## src/rtl/div_pkg.sv

```systemverilog
// Shared definitions for the sequential divider and the arithmetic benches
// that reuse its state encoding and default operand width.
package div_pkg;

    localparam int DEFAULT_D_IN = 8;

    typedef enum logic [1:0] {
        IDLE    = 2'b00,
        CALC    = 2'b01,
        DONE    = 2'b10,
        RELEASE = 2'b11
    } div_state_t;

endpackage

```

## src/rtl/seq_signed_div_if.sv

```systemverilog
// Request/result bundle between a divide initiator (master) and the divider (slave).
interface seq_signed_div_if
    import div_pkg::*;
#(
    parameter int D_IN = DEFAULT_D_IN
);

    logic            start;
    logic [D_IN-1:0] div_A;
    logic [D_IN-1:0] div_B;
    logic            done;
    logic [D_IN-1:0] Quotient;
    logic [D_IN-1:0] Remainder;
    logic            div_by_zero;

    modport master (
        output start, div_A, div_B,
        input  done, Quotient, Remainder, div_by_zero
    );

    modport slave (
        input  start, div_A, div_B,
        output done, Quotient, Remainder, div_by_zero
    );

endinterface

```

## src/rtl/div_step.sv

```systemverilog
// One restoring division iteration on unsigned magnitudes: shift the next
// dividend bit into the partial remainder, trial-subtract, emit a quotient bit.
module div_step
    import div_pkg::*;
#(
    parameter int D_IN = DEFAULT_D_IN
) (
    input  logic [D_IN-1:0] rem_in,
    input  logic [D_IN-1:0] quo_in,
    input  logic [D_IN-1:0] divisor,
    output logic [D_IN-1:0] rem_out,
    output logic [D_IN-1:0] quo_out
);

    logic [D_IN:0] shifted;
    logic [D_IN:0] trial;

    // The partial remainder stays below the divisor, so the shifted value
    // never needs bit D_IN and a set trial MSB is a genuine borrow.
    always_comb begin
        shifted = {rem_in, quo_in[D_IN-1]};
        trial   = shifted - {1'b0, divisor};
        if (trial[D_IN]) begin
            rem_out = shifted[D_IN-1:0];
            quo_out = {quo_in[D_IN-2:0], 1'b0};
        end else begin
            rem_out = trial[D_IN-1:0];
            quo_out = {quo_in[D_IN-2:0], 1'b1};
        end
    end

endmodule

```

## src/rtl/seq_signed_div.sv

```systemverilog
// Multi-cycle signed divider: captures operands, runs D_IN restoring steps on
// magnitudes, then applies truncate-toward-zero sign rules to the results.
module seq_signed_div
    import div_pkg::*;
#(
    parameter int D_IN = DEFAULT_D_IN
) (
    input  logic            clk,
    input  logic            rst_n,
    seq_signed_div_if.slave bus
);

    localparam int              CNT_W = $clog2(D_IN + 1);
    localparam logic [CNT_W-1:0] LAST = CNT_W'(D_IN);

    div_state_t       state;
    div_state_t       state_next;
    logic [CNT_W-1:0] count;
    logic [D_IN-1:0]  a_raw;
    logic             b_neg;
    logic [D_IN-1:0]  b_mag;
    logic [D_IN-1:0]  a_mag_in;
    logic [D_IN-1:0]  b_mag_in;
    logic [D_IN-1:0]  rem_reg;
    logic [D_IN-1:0]  quo_reg;
    logic [D_IN-1:0]  rem_next;
    logic [D_IN-1:0]  quo_next;
    logic             b_zero;
    logic [D_IN-1:0]  q_final;
    logic [D_IN-1:0]  r_final;

    div_step #(.D_IN(D_IN)) u_step (
        .rem_in  (rem_reg),
        .quo_in  (quo_reg),
        .divisor (b_mag),
        .rem_out (rem_next),
        .quo_out (quo_next)
    );

    // Negating the most negative value wraps to 2^(D_IN-1), which is the exact unsigned magnitude.
    always_comb begin
        a_mag_in = bus.div_A[D_IN-1] ? -bus.div_A : bus.div_A;
        b_mag_in = bus.div_B[D_IN-1] ? -bus.div_B : bus.div_B;
        b_zero   = (b_mag == '0);
        q_final  = (a_raw[D_IN-1] ^ b_neg) ? -quo_reg : quo_reg;
        r_final  = a_raw[D_IN-1] ? -rem_reg : rem_reg;
        if (b_zero) begin
            q_final = '1;
            r_final = a_raw;
        end
    end

    always_ff @(posedge clk or negedge rst_n) begin
        if (!rst_n) begin
            state <= IDLE;
        end else begin
            state <= state_next;
        end
    end

    always_comb begin
        state_next = state;
        case (state)
            IDLE:    if (bus.start)     state_next = CALC;
            CALC:    if (count == LAST) state_next = DONE;
            DONE:                       state_next = RELEASE;
            RELEASE: if (!bus.start)    state_next = IDLE;
            default:                    state_next = IDLE;
        endcase
    end

    always_comb begin
        bus.done = (state == DONE);
    end

    // The extra CALC cycle after the last step is where signed results are registered.
    always_ff @(posedge clk or negedge rst_n) begin
        if (!rst_n) begin
            count           <= '0;
            a_raw           <= '0;
            b_neg           <= 1'b0;
            b_mag           <= '0;
            rem_reg         <= '0;
            quo_reg         <= '0;
            bus.Quotient    <= '0;
            bus.Remainder   <= '0;
            bus.div_by_zero <= 1'b0;
        end else begin
            case (state)
                IDLE: begin
                    if (bus.start) begin
                        a_raw   <= bus.div_A;
                        b_neg   <= bus.div_B[D_IN-1];
                        b_mag   <= b_mag_in;
                        quo_reg <= a_mag_in;
                        rem_reg <= '0;
                        count   <= '0;
                    end
                end
                CALC: begin
                    if (count != LAST) begin
                        rem_reg <= rem_next;
                        quo_reg <= quo_next;
                        count   <= count + 1'b1;
                    end else begin
                        bus.Quotient    <= q_final;
                        bus.Remainder   <= r_final;
                        bus.div_by_zero <= b_zero;
                        count           <= '0;
                    end
                end
                default: begin
                end
            endcase
        end
    end

endmodule

```

## src/flat_wrapper.sv

```systemverilog
// flat-port wrapper written by rule: the top's interface ports become plain ports
module seq_signed_div_flat import div_pkg::*;
#(
    parameter int D_IN = DEFAULT_D_IN
)
  (clk, rst_n, bus_start, bus_div_A, bus_div_B, bus_done, bus_Quotient, bus_Remainder, bus_div_by_zero);
  seq_signed_div_if #(.D_IN(D_IN)) bus_i ();
  input  logic clk;
  input  logic rst_n;
  input wire logic [$bits(bus_i.start)-1:0] bus_start;
  input wire logic [$bits(bus_i.div_A)-1:0] bus_div_A;
  input wire logic [$bits(bus_i.div_B)-1:0] bus_div_B;
  output wire logic [$bits(bus_i.done)-1:0] bus_done;
  output wire logic [$bits(bus_i.Quotient)-1:0] bus_Quotient;
  output wire logic [$bits(bus_i.Remainder)-1:0] bus_Remainder;
  output wire logic [$bits(bus_i.div_by_zero)-1:0] bus_div_by_zero;
  assign bus_i.start = bus_start;
  assign bus_i.div_A = bus_div_A;
  assign bus_i.div_B = bus_div_B;
  assign bus_done = bus_i.done;
  assign bus_Quotient = bus_i.Quotient;
  assign bus_Remainder = bus_i.Remainder;
  assign bus_div_by_zero = bus_i.div_by_zero;
  seq_signed_div #(.D_IN(D_IN)) u_core (.clk(clk), .rst_n(rst_n), .bus(bus_i));
endmodule
```

## config.mk

```make
export PLATFORM = ihp-sg13g2
export DESIGN_NAME = seq_signed_div_flat
export DESIGN_NICKNAME = d
export VERILOG_FILES = /design/src/rtl/div_pkg.sv /design/src/rtl/seq_signed_div_if.sv /design/src/rtl/div_step.sv /design/src/rtl/seq_signed_div.sv /design/src/flat_wrapper.sv
export SDC_FILE = /design/constraint.sdc
export NUM_CORES = 1
export LEC_CHECK = 0
export ABC_CLOCK_PERIOD_IN_PS = 3000
export BUFFER_PORTS_ARGS = -buffer_cell sg13g2_buf_1
export CORE_MARGIN = 24
export CORE_UTILIZATION = 31
export DETAILED_ROUTE_END_ITERATION = 10
export PLACE_DENSITY = 0.55
export RECOVER_POWER = 100
export SYNTH_ARGS = -nofsm -noshare
export SYNTH_HDL_FRONTEND = slang
export SYNTH_HIERARCHICAL = 1
export SYNTH_SLANG_ARGS = --single-unit
export TNS_END_PERCENT = 100
```

## constraint.sdc

```tcl
create_clock -name clk -period 3 [get_ports clk]
set_clock_uncertainty 0.2 [all_clocks]
set_input_delay 0.45 -clock clk [delete_from_list [all_inputs] [get_ports clk]]
set_output_delay 0.45 -clock clk [all_outputs]
set_load 0.005 [all_outputs]
```

==> results of run 1 <==
[Yosys cell counts (2+ instances only)]
cell type  number  area share [%]
nor4_2          2            0.69
nor2b_1        10             1.4
or2_1           2            0.29
nand4_1         3            0.52
xnor2_1        16             3.7
nand3_1         5            0.72
buf_8           5             1.9
nand2b_2        3            0.69
nor2b_2         3            0.60
buf_2           4            0.58
nor2_1         29             3.3
nand2b_1       11             1.6
a21o_1          8             1.6
nor2_2          2            0.35
and2_1          2            0.29
inv_1          36             3.1
or4_1           4            0.92
dfrbpq_1       56              43
nand2_1        27             3.1
and3_1          4            0.81
a221oi_1       14             3.2
buf_1          13             1.5
or3_1           3            0.60
nor3_1         10             1.4
xor2_1         14             3.2
a21oi_1        24             3.5
nor4_1          6             1.0
a22oi_1        15             2.6
o21ai_1        41             5.9
a21oi_2         2            0.46
mux2_1         22             6.3
[metrics by stage]
step	hold slack, ns	worst slack (ns)	total power, mW
after floorplan	0.06991	1.382	2.910
after global placement	0.07125	1.186	3.211
after detailed placement	0.07543	1.126	3.238
after CTS	0.08413	1.119	3.659
after global routing	0.1012	0.8446	3.895
final	0.08187	1.013	3.635
[final timing paths]
| kind | endpoint | depth (start not counted) |
|---|---|---|
| hold reg to reg | u_core/bus.div_by_zero$_DFFE_PN0P_ | 2 |
| min in group asynchronous | u_core/rem_reg[5]$_DFFE_PN0P_ | 1 |
| setup / recovery | u_core/rem_reg[6]$_DFFE_PN0P_ | 8 |
| max in group asynchronous | u_core/rem_reg[1]$_DFFE_PN0P_ | 3 |
| hold / removal | u_core/bus.div_by_zero$_DFFE_PN0P_ | 2 |
| setup reg to reg | u_core/rem_reg[6]$_DFFE_PN0P_ | 8 |
[cells by family (layout without fill, tap and decap cells)]
family          after synthesis  after routing  synth area share, %
compound gates              104            104                17.22
mux                          22             22                6.326
buf+inv                      59            109                7.275
xor+xnor                     30             30                6.901
simple gates                128            128                18.81
flops                        56             56                43.48
[routing by layer]
layer   part of all wire, %  up-vias  global-route usage (%)
Metal5                0.033        -                       0
Metal4                  1.4        2                       0
Metal3                   47       40                   7.576
Metal2                   52     1321                   11.30
Metal1                    -     1529                       -
[area by class of cell]
class | count | area (sq um) | area share (%)
multi-input cells | 284 | 3086 | 46.05
flip-flops and latches | 56 | 2743 | 40.93
repair buffers | 64 | 464.5 | 6.930
clock buffers | 9 | 212.3 | 3.167
inverters | 36 | 196.0 | 2.924
[worst min-delay path: stages, from the launching register on]
cell	delay [ns]
dfrbpq_1	0.17
nand2_1	0.03
o21ai_1	0.04
[cells in the final DEF (no fill, tap or decap), types with 5 or more instances in the layout]
cell | synthesis | routed
nor3_1 | 10 | 10
buf_8 | 5 | 9
xnor2_1 | 16 | 16
nand2b_1 | 11 | 12
nor4_1 | 6 | 6
a21o_1 | 8 | 8
nor2_1 | 29 | 31
a221oi_1 | 14 | 14
a22oi_1 | 15 | 15
inv_1 | 36 | 36
a21oi_1 | 24 | 25
nand2_1 | 27 | 27
mux2_1 | 22 | 22
o21ai_1 | 41 | 41
nand3_1 | 5 | 5
nor2b_1 | 10 | 11
xor2_1 | 14 | 14
dfrbpq_1 | 56 | 56
buf_1 | 13 | 64
[power by group through the flow]
stage	clock network [mW]	registers (mW)	logic, mW
floorplan	0	1.72	1.19
global placement	0	1.76	1.45
detailed placement	0	1.77	1.47
finish	0.409	1.75	1.47
global route	0.444	1.79	1.66
CTS	0.419	1.76	1.48
==> results.yml, run 1 <==
power_and_ir_drop:
  p_seq_share_pct: 48.2
  ir_drop_uv: 7777
  swShare_pct: 32.81
  p_leak_nw: 852.5
  p_int_mw: 2.442
  p_sw_mw: 1.192
  pwr_density_cell_nw_per_um2: 542.4
  comb_power_share_pct: 40.6
  p_clk_share_pct: 11.3
job:
  cap_violations: 0
worst_setup_path:
  critPathLaunch: "u_core/rem_reg[2]$_DFFE_PN0P_"
  end_kind: "flop"
  path_cells: "nand2b_1, and2_1, a221oi_1, o21ai_1, a221oi_1, xnor2_1, nand2_1, o21ai_1"
  cp_num_buf_inv: 0
  reg2reg_from: "u_core/rem_reg[2]$_DFFE_PN0P_"
  crit_fanout: 8
  rrSetupSlack_ns: 1.01
  cp.required_ns: 2.85
  crit_slowest_cell: "o21ai_1"
  crit_family: "compound AO/OA/AOI/OAI gates"
  start_kind: "flop"
  cp_data_arrival_time_ns: 1.83
  critPathKind: "flop to flop"
  critical-path-max-stage-delay_ns: 0.30
layout:
  layout.cells.non_filler: 449
  fillerInstances: 1319
  drive_gt1_share_pct: 3.786
  antenna-diode-count: 0
  finalInstanceArea_sq_um: 6702
  area_delta_synth_final_pct: 6.210
  utilization_pct: 33.62
  nNetsFinal: 470
clocking:
  cts-root-buf: "buf_8"
  cts_tree: "done"
  clockBufferDepth: 2
  htreeDepth: 3
  cts-buffers-inserted: 9
  hold_buffers: 0
  post_cts_resized: 0
  clkTransAtPathRegs_ns: 0.03
  clkSinkCount: 56
  cts_setup_buffers: 0
  insertion_delay_ns: 0.18
outcome:
  status: "complete, no violations"
sta:
  slew_headroom_pct: 82.90
  period_needed_ns: 1.987
  worst_slew_pin_slew_ns: 0.4287
  fin_setup_tns_ns: 0
  rsz0062_at_grt: "no"
  timing.final.crit_share_pct: 66.23
  setup_violations: 0
  maxSlewViolCount: 0
  fmax_mhz: 503.3
  hold_viol: 0
  drv_fanout: 0
floorplanning:
  die_area_sq_um: 36360
  ios: 37
  row_count: 37
  nWellTaps: 0
  start_util_pct: 31.65
  dieWidth_um: 190.7
  die_h_um: 190.7
  coreArea_sq_um: 19940
place:
  hpwl_um: 9422
  gp_congestion: 0.5032
  post-place-cells: 440
  placed_area_sq_um: 6512
  portBuffers: 36
logic_synthesis:
  syn_area_per_cell_sq_um: 15.82
  postSynthCellCount: 399
  yosysUniqueCellTypes: 34
  synthesis.nets: 418
  synth.cell_area_sq_um: 6310
  ys_ff_latch: 56
  yosysWarnings: 5
  synth-main-ff-cell: "dfrbpq_1"
  synth_seq_area_share_pct: 43.48
routing:
  drt-metal2-wl_um: 6278
  post-route-drc-count: 0
  firstDrtPassIters: 4
  wire_per_inst_um: 27.04
  ant_nets: 0
  wl_metal3_um: 5686
  dr_total_vias: 2892
  wl_metal4_um: 172
  vias_per_cell: 6.441
  route.final.wire_length_um: 12140
  drtIter0Drc: 153
worst_hold_path:
  min_from: "u_core/bus.div_by_zero$_DFFE_PN0P_"
  hp-class: "flop to flop"
global_routing:
  grt_pass1_wl_um: 19580
  grt.overflow.total: 0
  antenna_found_initial: 0
  grt_max_degree: 9
  grt_pass1_vias: 3050
  grt_use_total_pct: 4.621
No activity file was read; power rests on OpenSTA's default activity.
==> run 2, diff against run 1 <==
--- a/config.mk
+++ b/config.mk
@@ -5,7 +5,7 @@
 export SDC_FILE = /design/constraint.sdc
 export NUM_CORES = 1
 export LEC_CHECK = 0
-export ABC_CLOCK_PERIOD_IN_PS = 3000
+export ABC_CLOCK_PERIOD_IN_PS = 2020
 export BUFFER_PORTS_ARGS = -buffer_cell sg13g2_buf_1
 export CORE_MARGIN = 24
 export CORE_UTILIZATION = 31
==> constraint.sdc (replaced) <==
create_clock -name clk -period 2.02 [get_ports clk]
set_clock_uncertainty 0.2 [all_clocks]
set_input_delay 0.303 -clock clk [delete_from_list [all_inputs] [get_ports clk]]
set_output_delay 0.303 -clock clk [all_outputs]
set_load 0.005 [all_outputs]
==> results.yml, run 2 (synthesis gave the netlist of run 1 again) <==
power_and_ir_drop:
  p_total_mw: 5.373
  pwr_density_cell_nw_per_um2: 795.6
  ir_drop_uv: 10350
  p_leak_nw: 847.4
floorplanning:
  dieWidth_um: 190.7
  die_area_sq_um: 36360
  start_util_pct: 31.65
  die_h_um: 190.7
  ios: 37
  coreArea_sq_um: 19940
  row_count: 37
  nWellTaps: 0
clocking:
  post_cts_resized: 0
  htreeDepth: 3
  clockBufferDepth: 2
  hold_buffers: 0
  insertion_delay_ns: 0.18
  cts_setup_buffers: 0
  cts-root-buf: "buf_8"
  clkSinkCount: 56
  cts-buffers-inserted: 9
  clkTransAtPathRegs_ns: 0.03
  cts_tree: "done"
global_routing:
  grtUsagemetal2_pct: 10.58
  grt.metal4_usage_pct: 0.03682
  top_usage_layer: "Metal2"
  grt_pass1_wl_um: 18940
  grt_max_degree: 9
  grt.overflow.total: 0
  grt_pass1_vias: 3032
  grt.metal3_usage_pct: 7.681
  antenna_found_initial: 0
  grt_use_total_pct: 4.500
routing:
  route.final.wire_length_um: 11780
  drtIter0Drc: 112
  vias_per_cell: 6.263
  wl_metal4_um: 87
  firstDrtPassIters: 4
  wire_per_inst_um: 25.84
  wl_metal3_um: 5598
  post-route-drc-count: 0
  dr_total_vias: 2856
  drt-metal2-wl_um: 6097
  ant_nets: 0
layout:
  utilization_pct: 33.87
  multiInputGateArea_sq_um: 3086
  antenna-diode-count: 0
  final_cell_mix: "buf_1, dfrbpq_1, o21ai_1"
  drive_gt1_share_pct: 3.728
  final-seq-area_sq_um: 2743
  finalInstanceArea_sq_um: 6753
  nNetsFinal: 477
  fillerInstances: 1331
  area_delta_synth_final_pct: 7.016
  layout.cells.non_filler: 456
  layout_commonest_cell: "buf_1"
worst_setup_path:
  crit_slowest_cell: "dfrbpq_1"
  end_kind: "flop"
  critPathKind: "flop to flop"
  cp_num_cells: 8
  reg2reg_from: "u_core/rem_reg[2]$_DFFE_PN0P_"
  cp.required_ns: 1.87
  worstReg2RegEnd: "u_core/rem_reg[6]$_DFFE_PN0P_"
  cp_data_arrival_time_ns: 1.62
  rrSetupSlack_ns: 0.25
  critPathLaunch: "u_core/rem_reg[2]$_DFFE_PN0P_"
  crit_family: "compound AO/OA/AOI/OAI gates"
  critical-path-max-stage-delay_ns: 0.27
  path_cells: "nand2b_1, and2_1, a221oi_1, o21ai_1, a221oi_1, xnor2_1, nand2_1, o21ai_1"
  crit_fanout: 8
  reg2regPathDepth: 8
  critPathCapture: "u_core/rem_reg[6]$_DFFE_PN0P_"
  start_kind: "flop"
  cp_num_buf_inv: 0
sta:
  rsz0062_at_grt: "no"
  whs_ns: 0.08022
  setup_ws_ns: 0.2465
  worst_slew_pin_slew_ns: 0.4206
  slew_headroom_pct: 83.23
  setup_violations: 0
  period_needed_ns: 1.774
  timing.final.crit_share_pct: 87.80
  hold_viol: 0
  maxSlewViolCount: 0
  fin_setup_tns_ns: 0
  drv_fanout: 0
  fmax_mhz: 563.9
place:
  portBuffers: 36
  placed_area_sq_um: 6566
  dp_slack_ns: 0.3465
  gp_congestion: 0.5023
  hpwl_um: 9424
  post-place-cells: 447
outcome:
  status: "complete, no violations"
job:
  cap_violations: 0
worst_hold_path:
  min_from: "u_core/bus.Remainder[2]$_DFFE_PN0P_"
  hp-class: "flop to flop"
==> run 2: cell types whose count changed in the layout (fill, tap and decap cells not counted), sizes merged <==
cell  change
buf       +7
==> run 2: worst reg2reg max path, stage by stage, from the launching register on <==
cell and delay [ns]:
dfrbpq_1 0.27, nand2b_1 0.17, and2_1 0.11, a221oi_1 0.19
o21ai_1 0.25, a221oi_1 0.22, xnor2_1 0.12, nand2_1 0.06
o21ai_1 0.04
==> run 2: per-layer routing <==
metal	vias to the layer above	part of all wire (%)
Metal4	0	0.74
Metal2	1289	52
Metal5	-	0
Metal3	21	48
Metal1	1546	-
==> run 2: area by class of cell <==
cell class                 count  share of cell area [%]
timing repair buffer          71                   7.630
multi-input combinational    284                   45.70
inverter                      36                   2.902
clock buffer                   9                   3.143
sequential                    56                   40.62
==> run 2: worst min path at each step <==
| stage | endpoint | slack (ns) | cells past startpoint |
|---|---|---|---|
| 6_report | u_core/bus.Remainder[2]$_DFFE_PN0P_ | 0.08 | 2 |
| 5_1_grt | u_core/bus.div_by_zero$_DFFE_PN0P_ | 0.10 | 2 |
| 4_1_cts | u_core/bus.Remainder[2]$_DFFE_PN0P_ | 0.08 | 2 |
| 3_5_place_dp | u_core/bus.Remainder[2]$_DFFE_PN0P_ | 0.08 | 2 |
| 3_3_place_gp | u_core/bus.Remainder[2]$_DFFE_PN0P_ | 0.07 | 2 |
| 2_1_floorplan | u_core/bus.Remainder[2]$_DFFE_PN0P_ | 0.07 | 2 |
==> run 2: where the power goes <==
part / internal (mW) / total (mW) / switching, mW
sequential: 2.28 / 2.61 / 0.322
clock: 0.328 / 0.587 / 0.258
combinational: 1.03 / 2.18 / 1.15
==> run 3, diff against run 2 <==
--- a/config.mk
+++ b/config.mk
@@ -7,10 +7,13 @@
 export LEC_CHECK = 0
 export ABC_CLOCK_PERIOD_IN_PS = 2020
 export BUFFER_PORTS_ARGS = -buffer_cell sg13g2_buf_1
+export CELL_PAD_IN_SITES_DETAIL_PLACEMENT = 1
+export CELL_PAD_IN_SITES_GLOBAL_PLACEMENT = 1
 export CORE_MARGIN = 24
 export CORE_UTILIZATION = 31
 export DETAILED_ROUTE_END_ITERATION = 10
-export PLACE_DENSITY = 0.55
+export GPL_TIMING_DRIVEN = 0
+export PLACE_DENSITY = 0.65
 export RECOVER_POWER = 100
 export SYNTH_ARGS = -nofsm -noshare
 export SYNTH_HDL_FRONTEND = slang
==> results.yml, run 3 (synthesis gave the netlist of run 1 again) <==
outcome:
  status: "complete, no violations"
clocking:
  cts-root-buf: "buf_8"
  clockBufferDepth: 2
  clkTransAtPathRegs_ns: 0.03
  cts-buffers-inserted: 9
  clkSinkCount: 56
  insertion_delay_ns: 0.18
  htreeDepth: 3
  hold_buffers: 0
  cts_tree: "done"
  post_cts_resized: 0
layout:
  antenna-diode-count: 0
  layout_commonest_cell: "buf_1"
  utilization_pct: 34.75
  finalInstanceArea_sq_um: 6929
  layout.cells.non_filler: 475
  final_cell_mix: "buf_1, dfrbpq_1, o21ai_1"
  nNetsFinal: 496
  fillerInstances: 1467
  area_delta_synth_final_pct: 9.804
  drive_gt1_share_pct: 4.632
floorplanning:
  ios: 37
  die_area_sq_um: 36360
  dieWidth_um: 190.7
  row_count: 37
  start_util_pct: 31.65
  coreArea_sq_um: 19940
  nWellTaps: 0
  die_h_um: 190.7
routing:
  firstDrtPassIters: 4
  ant_nets: 0
  wire_per_inst_um: 28.92
  post-route-drc-count: 0
  vias_per_cell: 6.472
  drtIter0Drc: 141
  route.final.wire_length_um: 13740
  dr_total_vias: 3074
global_routing:
  antenna_found_initial: 0
  grt_pass1_vias: 3253
  grt_use_total_pct: 5.276
  grt_pass1_wl_um: 22070
  grt.overflow.total: 0
  grt_max_degree: 9
worst_hold_path:
  min_to: "u_core/bus.div_by_zero$_DFFE_PN0P_"
  min_from: "u_core/bus.div_by_zero$_DFFE_PN0P_"
  hp-class: "flop to flop"
  hold_depth: 2
place:
  dp_slack_ns: 0.03532
  hpwl_um: 11100
  post-place-cells: 461
  placed_area_sq_um: 6760
  portBuffers: 36
  gp_congestion: 0.4851
worst_setup_path:
  worstReg2RegEnd: "u_core/rem_reg[6]$_DFFE_PN0P_"
  cp_num_buf_inv: 2
  crit_fanout: 8
  crit_slowest_cell: "dfrbpq_1"
  critical-path-max-stage-delay_ns: 0.20
  crit_family: "compound AO/OA/AOI/OAI gates"
  path_cells: "buf_1, nand2b_1, a21o_1, o21ai_1, a22oi_1, buf_1, a221oi_1, xnor2_1, nand2_1, o21ai_1"
  reg2reg_from: "u_core/rem_reg[0]$_DFFE_PN0P_"
  reg2regPathDepth: 10
  cp.required_ns: 1.86
  cp_data_arrival_time_ns: 1.75
  end_kind: "flop"
  rrSetupSlack_ns: 0.12
  start_kind: "flop"
  critPathKind: "flop to flop"
sta:
  fmax_mhz: 525.8
  timing.final.crit_share_pct: 94.16
  hold_viol: 0
  setup_ws_ns: 0.1181
  period_needed_ns: 1.902
  setup_violations: 0
  maxSlewViolCount: 0
  drv_fanout: 0
  rsz0062_at_grt: "no"
  worst_slew_pin_slew_ns: 0.6479
  slew_headroom_pct: 74.16
power_and_ir_drop:
  pwr_density_cell_nw_per_um2: 807.6
  p_total_mw: 5.596
  p_leak_nw: 799.2
  ir_drop_uv: 8848
job:
  cap_violations: 0
## run 3: changes by cell type in the layout (fill, tap and decap cells not counted), sizes merged
cell | before | now
buf | 80 | 99
## run 3: metal layers
metal / track usage, % / wire [um]
Metal5: 0 / 0
Metal2: 13.28 / 7380
Metal3: 8.300 / 6224
Metal4: 0.07364 / 132
## run 3: cell type report
type	count	area [sq um]	share of cell area, %
Sequential cell	56	2743	39.59
Buffer	23	208.7	3.011
Multi-Input combinational cell	284	3081	44.46
Clock buffer	9	212.3	3.064
Inverter	36	196.0	2.828
Timing Repair Buffer	67	488.1	7.044
## run 3: per-stage QoR
stage                     TNS (ns)  hold WS, ns
after detailed placement         0      0.07508
after global routing             0      0.09812
final                            0      0.08229
after floorplan                  0      0.06991
after global placement      -6.711      0.06964
after CTS                        0      0.08352
## run 3: how the worst max path moves through the flow
stage | from | end | slack [ns] | cells past startpoint
final | u_core/rem_reg[0]$_DFFE_PN0P_ | u_core/rem_reg[6]$_DFFE_PN0P_ | 0.12 | 10
after global routing | u_core/rem_reg[0]$_DFFE_PN0P_ | u_core/rem_reg[6]$_DFFE_PN0P_ | 0.01 | 10
after CTS | u_core/rem_reg[0]$_DFFE_PN0P_ | u_core/rem_reg[6]$_DFFE_PN0P_ | 0.02 | 10
after floorplan | u_core/rem_reg[0]$_DFFE_PN0P_ | u_core/rem_reg[6]$_DFFE_PN0P_ | 0.40 | 9
after detailed placement | u_core/rem_reg[0]$_DFFE_PN0P_ | u_core/rem_reg[6]$_DFFE_PN0P_ | 0.04 | 10
after global placement | rst_n | u_core/bus.Remainder[5]$_DFFE_PN0P_ | -0.14 | 1
## run 3: tightest hold or removal path, stage by stage (launching register included)
cell and delay, ns:
dfrbpq_1 0.17, nand2_1 0.04, o21ai_1 0.04
## run 3: power breakdown
group	switching [mW]	total, mW	internal, mW
Clock	0.267	0.596	0.328
Sequential	0.305	2.59	2.28
Combinational	1.29	2.41	1.13
## run 3: repair_timing
item / 4_1_cts / 5_1_grt
endpoints found under the hold margin: 0 / 0
endpoints found under the setup margin: 0 / 8
setup buffers: 0 / 5
